### src/rtl/instruction_fetch_unit.sv
// Instruction fetch unit: owns the program counter, fetches one word at a time over
// a req/ack memory handshake, and holds it for the decoder until execute retires it.
module instruction_fetch_unit #(
    parameter logic [31:0] RESET_PC = 32'h0000_0000
) (
    input  logic        clk,
    input  logic        reset,
    // Memory side: imem_req stays high with imem_addr frozen until the cycle in which
    // imem_ack=1; that cycle completes the transfer and imem_rdata is captured.
    output logic        imem_req,
    output logic [31:0] imem_addr,
    input  logic        imem_ack,
    input  logic [31:0] imem_rdata,
    output logic [31:0] instr,
    output logic        instr_valid,
    input  logic        retire,
    input  logic        Branch,
    input  logic        Zero,
    input  logic        Jump,
    input  logic        JumpReg,
    input  logic [25:0] TargetInstr,
    input  logic [15:0] Imm16,
    input  logic [31:0] reg_target,
    output logic [31:0] pc,
    output logic [31:0] pc_plus4,
    output logic [1:0]  dbg_state
);

    typedef enum logic [1:0] {
        ST_RST   = 2'd0,
        ST_REQ   = 2'd1,
        ST_ISSUE = 2'd2
    } state_t;

    state_t      state;
    state_t      state_next;
    logic [31:0] pc_r;
    logic [31:0] instr_r;
    logic [31:0] next_pc;
    logic [31:0] branch_offset;
    logic [31:0] branch_target;
    logic [31:0] jump_target;
    logic [31:0] jr_target;
    logic        take_branch;
    logic        fetch_done;
    logic        retire_now;
    logic        unused_reg_bits;

    assign fetch_done = (state == ST_REQ) && imem_ack;
    assign retire_now = (state == ST_ISSUE) && retire;

    always_ff @(posedge clk) begin
        if (reset) begin
            state <= ST_RST;
        end else begin
            state <= state_next;
        end
    end

    always_comb begin
        state_next  = state;
        imem_req    = 1'b0;
        instr_valid = 1'b0;
        case (state)
            ST_RST: begin
                state_next = ST_REQ;
            end
            ST_REQ: begin
                imem_req = 1'b1;
                if (imem_ack) begin
                    state_next = ST_ISSUE;
                end
            end
            ST_ISSUE: begin
                instr_valid = 1'b1;
                if (retire) begin
                    state_next = ST_REQ;
                end
            end
            default: begin
                state_next = ST_RST;
            end
        endcase
    end

    // PC only moves at retire; the captured word only changes when a fetch completes.
    always_ff @(posedge clk) begin
        if (reset) begin
            pc_r <= RESET_PC;
        end else if (retire_now) begin
            pc_r <= next_pc;
        end
    end

    always_ff @(posedge clk) begin
        if (reset) begin
            instr_r <= 32'h0;
        end else if (fetch_done) begin
            instr_r <= imem_rdata;
        end
    end

    assign pc_plus4      = pc_r + 32'd4;
    assign branch_offset = {{14{Imm16[15]}}, Imm16, 2'b00};
    assign branch_target = pc_plus4 + branch_offset;
    assign jump_target   = {pc_plus4[31:28], TargetInstr, 2'b00};
    assign jr_target     = {reg_target[31:2], 2'b00};
    assign take_branch   = Branch && Zero;

    // Register jump beats absolute jump beats taken branch beats fall-through.
    always_comb begin
        next_pc = pc_plus4;
        if (JumpReg) begin
            next_pc = jr_target;
        end else if (Jump) begin
            next_pc = jump_target;
        end else if (take_branch) begin
            next_pc = branch_target;
        end
    end

    assign unused_reg_bits = ^reg_target[1:0];

    assign pc        = pc_r;
    assign imem_addr = pc_r;
    assign instr     = instr_r;
    assign dbg_state = state;

endmodule

### config.mk
export PLATFORM = ihp-sg13g2
export DESIGN_NAME = instruction_fetch_unit
export DESIGN_NICKNAME = d
export VERILOG_FILES = /design/src/rtl/instruction_fetch_unit.sv
export SDC_FILE = /design/constraint.sdc
export NUM_CORES = 1
export LEC_CHECK = 0
export ABC_AREA = 1
export CAP_MARGIN = 20
export CORE_MARGIN = 20
export CORE_UTILIZATION = 65
export DETAILED_ROUTE_END_ITERATION = 12
export DONT_BUFFER_PORTS = 1
export PLACE_DENSITY = 0.83
export SETUP_SLACK_MARGIN = 0.3
export SLEW_MARGIN = 10
export SYNTH_ARGS = -nofsm -noshare
export SYNTH_HDL_FRONTEND = slang
export SYNTH_SLANG_ARGS = --single-unit
### constraint.sdc
create_clock -name clk -period 6.6 [get_ports clk]
set_input_delay 0.33 -clock clk [delete_from_list [all_inputs] [get_ports clk]]
set_output_delay 0.33 -clock clk [all_outputs]
set_load 0.03 [all_outputs]
==> metrics.yaml, run 1 <==
drtAntennaViolNets: 0
vias: 4989
setup_viol: 0
dp_hpwl_mm: 18.2
syn_inst: 765
max_slew_margin: 0.807
cts.sinks: 64
gp_congestion: 0.603
finalCoreUtilization: 0.727
irDropWorstVdd_uv: 1470
synth-seq-cells: 64
yosysTopAreaCell: "dfrbpq_1"
min_path_type: "input port to flop"
yosysMostFrequentCell: "inv_1"
hp-start: "reset"
synthMuxAreaShare: 0
area_delta_synth_final_pct: 6.55
synthTopCellsByCount: "inv_1 (124), a21oi_1 (99), nand2_1 (92), o21ai_1 (75), buf_1 (73)"
ys.flop_type: "dfrbpq_1"
grt.overflow.total: 0
r2r_cells: 37
io_buffers: 0
cpMostUsedCell: "nand2_2"
synth_xor_area_frac: 0.0696
synth-warning-count: 1
post_cts_resize_count: 0
die_w_um: 159
end_kind: "flop"
reg2reg_from: "imem_addr[2]"
crit_end: "imem_addr[31]"
die_h_um: 159
drt_iter0_markers: 411
syn_area_um2: 9180
clk_path_buf_depth: 2
drc: 0
drv_fanout: 1
routed_via_density: 6.15
max_cap_violations: 0
yosys.area_share.simple: 0.215
cts_buffers: 17
clk_pin_slew_ns: 0.03
grt.total_usage: 0.118
finalHoldViolations: 0
cp.required_ns: 6.81
crit_fanout: 7
crit_type: "flop to flop"
reg2reg_to: "imem_addr[31]"
clkLatencyLatePin_ns: 0.33
ff_latch_area_um2: 3140
fin_skew_ns: 0.00440
dieArea_um2: 25200
outcome: "finished with violations"
synthTopCellsByArea: "dfrbpq_1 (34%), a21oi_1 (9.8%), o21ai_1 (7.4%)"
grt_setup_unrepaired: "false"
crit_path_max_incr_delay_ns: 0.46
num_rows: 30
grt_pass1_vias: 4737
p_leak_nw: 268
drv_slew: 0
start_util: 0.682
crit_arrival_ns: 4.63
routed_wl_mm: 22.4
grt_pass1_wl_mm: 33.8
powerDensity_nw_per_um2: 99.9
start_kind: "flop"
post_cts.repair.setup_buffers: 0
crit_path_top_delay_cell: "dfrbpq_1"
synth-seq-area-share: 0.342
hold_buffers: 0
worstMarginPinSlew_ns: 0.483
crit_start: "imem_addr[2]"
ios: 246
synth_compound_area_frac: 0.238
fmax_ghz: 0.226
antenna_cells: 0
grt_max_degree: 44
wl_per_cell_um: 27.6
nNetsFinal: 927
drive_above_1_share: 0.0530
cts_tree: "done"
grt_antenna_before_repair: 0
core_um2: 13400
avgSynthCellArea_um2: 12.0
layout_min_cycle_time_ns: 4.42
fin_setup_tns_ns: 0
r2r_slack_ns: 2.18
synth_comb_area_leader: "compound AO/OA/AOI/OAI gates"
fin_crit_sh: 0.669
synth_cell_types: 29
drtPass1Iterations: 5
root_buffer: "buf_4"
htree_levels: 4
post-synth-top-area-fraction: 0.342
tap_cells: 0
nFillCells: 684
multiInputGateArea_um2: 4800
violations: "max-fanout violations"
cell type report:
cell class | instances | area share
multi-input combinational | 499 | 0.491
sequential | 64 | 0.321
inverter | 126 | 0.0705
tie | 70 | 0.0520
clock buffer | 17 | 0.0401
timing repair buffer | 35 | 0.0260
cell families after synthesis:
family / after synthesis
AOI/OAI and AO/OA: 218
buffers and inverters: 200
and+or+nand+nor: 237
xor gates and xnor gates: 44
other: 2
DFF: 64
state kept, by name, indices dropped and copies added, names as in the netlist:
signal,flops
instr,32
dbg_state,2
imem_addr,30
power by group:
part	internal (mW)	switching, mW
combinational	0.0306	0.0671
clock	0.182	0.113
sequential	0.550	0.0338
cells in the final DEF (no fill, tap or decap), drive strengths merged, types with 31 or more instances in the layout:
cell / count
inv: 126
a21oi: 101
nand2: 101
o21ai: 75
dfrbpq: 64
tiehi: 64
buf: 52
nor2: 48
nand3: 40
xnor2: 36
a221oi: 31
critical path: cells and delay by family (launching register included):
| family | cells | cell delay, ns |
|---|---|---|
| and+or+nand+nor | 30 | 2.95 |
| AOI/OAI and AO/OA | 1 | 0.05 |
| buffers and inverters | 4 | 0.18 |
| DFF | 1 | 0.46 |
| xor gates and xnor gates | 2 | 0.66 |
layer usage:
| metal | track usage | vias to the layer above | wire, um |
|---|---|---|---|
| Metal2 | 0.312 | 2237 | 11900 |
| Metal4 | 0.00125 | 4 | 1010 |
| Metal1 | - | 2543 | - |
| Metal3 | 0.175 | 205 | 9490 |
| Metal5 | 0 | - | 6 |
worst min-delay path by stage:
| stage | cells past startpoint | slack, ns | endpoint |
|---|---|---|---|
| floorplan | 2 | 0.36 | instr[1] |
| finish | 1 | 0.05 | imem_addr[31] |
| global placement | 2 | 0.37 | instr[27] |
| CTS | 1 | 0.05 | imem_addr[18] |
| detailed placement | 2 | 0.38 | instr[26] |
| global route | 1 | 0.04 | imem_addr[18] |
metrics by stage:
step	hold slack (ns)	setup WS [ns]	cell area (um2)	power (mW)	instances
2_1_floorplan	0.356	3.11	9670	0.668	833
3_3_place_gp	0.375	2.43	9380	0.679	794
3_5_place_dp	0.380	2.22	9380	0.684	794
4_1_cts	0.0497	2.18	9780	0.980	811
5_1_grt	0.0388	1.79	9780	1.01	811
6_report	0.0511	2.18	9780	0.976	811
Power figures use the tool's default switching activity.
==> run 2: changes to the inputs <==
CORE_UTILIZATION = 58   (was 65)
PLACE_DENSITY = 0.78   (was 0.83)
clock period = 3.62 ns   (was 6.6 ns; I/O delays follow)
==> run 2 against run 1 <==
  * The flow finishes with violations (negative hold slack, max-fanout violations, negative setup slack)
  * Die area increased by 9.0%
  * First-iteration DRC count rose by 130%
  * Critical path depth increased by 9
  * Routed wire length up 60%
  * Clock skew up 0.0057 ns
==> metrics.yaml, run 2 (same netlist as run 1, synthesis figures left out) <==
max_slew_margin: 0.849  # was 0.807
nFillCells: 498  # was 684
clk_pin_slew_ns: 0.04  # was 0.03 ns
start_kind: "flop"  # unchanged
end_kind: "flop"  # unchanged
drtPass1Iterations: 5  # unchanged
grt_setup_unrepaired: "true"  # was false
die_h_um: 166  # was 159 um
tap_cells: 0  # unchanged
area_delta_synth_final_pct: 40.9  # was 6.55%
clk_path_buf_depth: 2  # unchanged
finalHoldViolations: 1  # was 0
routed_via_density: 6.62  # was 6.15
worstMarginPinSlew_ns: 0.378  # was 0.483 ns
routed_wl_mm: 35.8  # was 22.4 mm
pre_cts_ws_ns: -0.0216  # was 2.22 ns
fin_crit_sh: 1.13  # was 0.669
grt.overflow.total: 0  # unchanged
p_leak_nw: 255  # was 268 nW
antenna_cells: 0  # unchanged
htree_levels: 4  # unchanged
reg2reg_from: "imem_addr[4]"  # was imem_addr[2]
violations: "negative hold slack, max-fanout violations, negative setup slack"  # was max-fanout violations
drc: 0  # unchanged
holdWs_ns: -0.00309  # was 0.0511 ns
power_mw: 1.99  # was 0.976 mW
drtAntennaViolNets: 0  # unchanged
powerDensity_nw_per_um2: 154  # was 99.9 nW/um2
drt_iter0_markers: 961  # was 411
grt_antenna_before_repair: 0  # unchanged
start_util: 0.605  # was 0.682
vias: 7487  # was 4989
core_um2: 15200  # was 13400 um2
final_common_cell: "buf_1"  # was inv_1
cts.sinks: 64  # unchanged
cts_buffers: 17  # unchanged
io_buffers: 0  # unchanged
crit_type: "flop to flop"  # unchanged
ios: 246  # unchanged
min_path_type: "input port to flop"  # unchanged
dieArea_um2: 27500  # was 25200 um2
mostFrequentLayoutCells: "buf_1 (265), inv_1 (119), a21oi_1 (91)"  # was inv_1 (124), a21oi_1 (99), nand2_1 (92)
cts_tree: "done"  # unchanged
grt_pass1_wl_mm: 47.9  # was 33.8 mm
hp-start: "JumpReg"  # was reset
crit_arrival_ns: 4.30  # was 4.63 ns
root_buffer: "buf_4"  # unchanged
crit_start: "imem_addr[4]"  # was imem_addr[2]
worst_slack_ns: -0.472  # was 2.18 ns
dp_cells: 834  # was 794
drive_above_1_share: 0.134  # was 0.0530
grt_max_degree: 41  # was 44
cp.required_ns: 3.83  # was 6.81 ns
wl_per_cell_um: 31.7  # was 27.6 um
dp_hpwl_mm: 19.4  # was 18.2 mm
drv_fanout: 1  # unchanged
crit_path_max_incr_delay_ns: 0.19  # was 0.46 ns
fmax_ghz: 0.244  # was 0.226 GHz
instances_no_fill: 1131  # was 811
num_rows: 32  # was 30
grt_pass1_vias: 6468  # was 4737
grt.total_usage: 0.152  # was 0.118
largest_reg_flops: 32  # unchanged
gp_congestion: 0.591  # was 0.603
nNetsFinal: 1232  # was 927
irDropWorstVdd_uv: 5780  # was 1470 uV
setup_viol: 12  # was 0
cpMostUsedCell: "buf_1"  # was nand2_2
crit_path_top_delay_cell: "dfrbpq_2"  # was dfrbpq_1
fin_skew_ns: 0.0100  # was 0.00440 ns
max_cap_violations: 0  # unchanged
outcome: "finished with violations"  # unchanged
clkLatencyLatePin_ns: 0.34  # was 0.33 ns
drv_slew: 0  # unchanged
layout_min_cycle_time_ns: 4.09  # was 4.42 ns
crit_fanout: 3  # was 7
die_w_um: 166  # was 159 um
==> run 2: final cells by class <==
| cell class | instances | area [um2] | share of cell area |
|---|---|---|---|
| Clock buffer | 32 | 501 | 0.0387 |
| Timing Repair Buffer | 340 | 3060 | 0.237 |
| Inverter | 126 | 702 | 0.0543 |
| Tie cell | 70 | 508 | 0.0393 |
| Sequential cell | 64 | 3140 | 0.243 |
| Multi-Input combinational cell | 499 | 5010 | 0.387 |
==> run 2: report_power, final <==
part / total [mW] / switching [mW] / internal, mW
Clock: 0.638 / 0.258 / 0.380
Combinational: 0.294 / 0.183 / 0.110
Sequential: 1.06 / 0.0566 / 1.00
Total: 1.99 / 0.498 / 1.49
==> run 2: timing repair <==
action                                 4_1_cts  5_1_grt
setup endpoints to repair                    9       24
hold buffers                                43        0
pin swaps                                   20       26
gates cloned                                 0        0
resized for setup                           27       92
endpoints found under the hold margin       56        0
setup buffers                              173       47
==> run 2: per-layer routing <==
metal / routed length, um / track usage
Metal5: 375 / 0
Metal4: 5870 / 0.0348
Metal3: 13100 / 0.199
Metal2: 16500 / 0.405
==> run 2: worst max-delay path, delay by kind of cell, from the launching register on <==
family                    cells  cell delay, ns
DFF                           1            0.19
xor gates and xnor gates      1            0.16
buffers and inverters        36            2.72
AOI/OAI and AO/OA             3            0.30
and+or+nand+nor               6            0.60
==> run 2: final timing paths <==
path	endpoint	slack [ns]	cells past startpoint
worst max-delay path	imem_addr[7]	-0.47	46
worst min-delay path	imem_addr[17]	-0.003	2
worst max register to register	imem_addr[7]	-0.47	46
worst min register to register	instr[11]	0.39	2
==> run 2: metrics by stage <==
| step | util | setup TNS, ns | cell area, um2 |
|---|---|---|---|
| final | 0.853 | -2.31 | 12900 |
| after global routing | 0.853 | -5.68 | 12900 |
| after CTS | 0.807 | 0 | 12200 |
| after detailed placement | 0.639 | -0.0216 | 9680 |
| after global placement | 0.639 | 0 | 9680 |
| after floorplan | - | 0 | 9670 |
==> run 3: changes to the inputs <==
SKIP_LAST_GASP = 1   (was default)
==> run 3 against run 2 <==
  * The flow finishes with violations (max-fanout violations, negative setup slack)
  * Sequential cell count did not move
  * Routed wire length rose by 0.57%
  * Non-clock buffer count stayed put
  * Critical endpoint is now imem_addr[13]
==> metrics.yaml, run 3 (same netlist as run 1, synthesis figures left out) <==
hp-start: "JumpReg"  # unchanged
htree_levels: 4  # unchanged
cts.sinks: 64  # unchanged
min_path_type: "input port to flop"  # unchanged
io_buffers: 0  # unchanged
r2r_slack_ns: -0.44  # was -0.47 ns
num_rows: 32  # unchanged
grt.overflow.total: 0  # unchanged
clk_pin_slew_ns: 0.04  # about the same
start_kind: "flop"  # unchanged
grt.total_usage: 0.152  # unchanged
vias: 7421  # was 7487
root_buffer: "buf_4"  # unchanged
layout_min_cycle_time_ns: 4.06  # was 4.09 ns
violations: "max-fanout violations, negative setup slack"  # was negative hold slack, max-fanout violations, negative setup slack
dp_hpwl_mm: 19.4  # unchanged
dieArea_um2: 27500  # unchanged
gp_congestion: 0.591  # unchanged
pwr-share-seq: 0.533  # was 0.532
p_leak_nw: 254  # was 255 nW
switching_share: 0.249  # was 0.250
fin_crit_sh: 1.12  # was 1.13
netSwitchingPower_mw: 0.496  # was 0.498 mW
crit_fanout: 3  # unchanged
die_w_um: 166  # unchanged
wl_per_cell_um: 31.9  # was 31.7 um
power_frac_comb: 0.148  # about the same
crit_start: "imem_addr[4]"  # unchanged
routed_via_density: 6.56  # was 6.62
powerDensity_nw_per_um2: 154  # about the same
power_mw: 1.99  # about the same
grt_antenna_before_repair: 0  # unchanged
final_common_cell: "buf_1"  # unchanged
routed_wl_mm: 36.0  # was 35.8 mm
irDropWorstVdd_uv: 4420  # was 5780 uV
power_frac_clock: 0.319  # was 0.321
fin_skew_ns: 0.0141  # was 0.0100 ns
grt_pass1_vias: 6468  # unchanged
dp_cells: 834  # unchanged
ios: 246  # unchanged
die_h_um: 166  # unchanged
grt_setup_unrepaired: "true"  # unchanged
critPathBufInv: 29  # was 36
outcome: "finished with violations"  # unchanged
max_slew_margin: 0.845  # was 0.849
crit_arrival_ns: 4.27  # was 4.30 ns
drt_iter0_markers: 971  # was 961
clkLatencyLatePin_ns: 0.34  # about the same
largest_reg_flops: 32  # unchanged
placed_area_um2: 9680  # unchanged
area_delta_synth_final_pct: 40.6  # was 40.9%
mostFrequentLayoutCells: "buf_1 (272), inv_1 (119), a21oi_1 (92)"  # was buf_1 (265), inv_1 (119), a21oi_1 (91)
worstMarginPinSlew_ns: 0.390  # was 0.378 ns
cpMostUsedCell: "buf_1"  # unchanged
setup_viol: 16  # was 12
fin_setup_tns_ns: -3.52  # was -2.31 ns
start_util: 0.605  # unchanged
fmax_ghz: 0.247  # was 0.244 GHz
finalHoldViolations: 0  # was 1
antenna_cells: 0  # unchanged
clk_path_buf_depth: 2  # unchanged
grt_max_degree: 41  # unchanged
drive_above_1_share: 0.126  # was 0.134
max_cap_violations: 0  # unchanged
cp.required_ns: 3.83  # about the same
holdWs_ns: 0.00378  # was -0.00309 ns
drv_slew: 0  # unchanged
drv_fanout: 1  # unchanged
instances_no_fill: 1131  # unchanged
final_area_um2: 12900  # about the same
tap_cells: 0  # unchanged
cts_buffers: 17  # unchanged
reg2reg_from: "imem_addr[4]"  # unchanged
p_int_mw: 1.49  # about the same
end_kind: "flop"  # unchanged
drtPass1Iterations: 5  # unchanged
cpLargestDelayFamily: "buffers and inverters"  # unchanged
cts_tree: "done"  # unchanged
grt_pass1_wl_mm: 47.9  # unchanged
drc: 0  # unchanged
nNetsFinal: 1232  # unchanged
crit_path_top_delay_cell: "dfrbpq_2"  # unchanged
crit_path_max_incr_delay_ns: 0.19  # about the same
crit_type: "flop to flop"  # unchanged
core_um2: 15200  # unchanged
worst_slack_ns: -0.437  # was -0.472 ns
drtAntennaViolNets: 0  # unchanged
-- run 3: path summary, 6_finish.rpt --
kind                                       to  cells after the start
worst min-delay path            imem_addr[23]                      3
worst max-delay path            imem_addr[13]                     46
worst min register to register      instr[11]                      2
worst max register to register  imem_addr[13]                     46
-- run 3: cell type report --
class / instances / area (um2)
Multi-Input combinational cell: 499 / 5000
Sequential cell: 64 / 3140
Fill cell: 501 / 2250
Clock buffer: 32 / 501
Timing Repair Buffer: 340 / 3050
Tie cell: 70 / 508
Inverter: 126 / 702
-- run 3: repair_timing --
item	CTS	global route
resized for setup	27	83
hold endpoints to repair	56	0
pin swaps	20	26
hold buffers	43	0
setup buffers	173	47
endpoints found under the setup margin	9	24
-- run 3: power by group through the flow --
stage	Sequential (mW)	Combinational [mW]	Clock [mW]
after global routing	1.06	0.315	0.666
final	1.06	0.294	0.635
after CTS	1.06	0.241	0.624
after global placement	1.07	0.179	0
after detailed placement	1.07	0.187	0
after floorplan	1.06	0.162	0
-- run 3: metrics by stage --
stage	setup slack, ns	utilization
after floorplan	0.227	-
after global placement	0.191	0.639
after detailed placement	-0.0216	0.639
after CTS	0.217	0.807
after global routing	-0.594	0.851
final	-0.437	0.851
-- run 3: worst register-to-register path, delay by kind of cell (launching register included) --
kind | cells | stage delay, ns
compound gates | 2 | 0.19
flops | 1 | 0.19
buf+inv | 29 | 2.10
xor+xnor | 1 | 0.17
simple gates | 14 | 1.28
-- run 3: layer usage --
| layer | GRT usage | vias to the layer above | wire length, um |
|---|---|---|---|
| Metal1 | - | 3168 | - |
| Metal2 | 0.405 | 3391 | 16300 |
| Metal3 | 0.199 | 814 | 13200 |
| Metal4 | 0.0348 | 48 | 6370 |
| Metal5 | 0 | - | 120 |
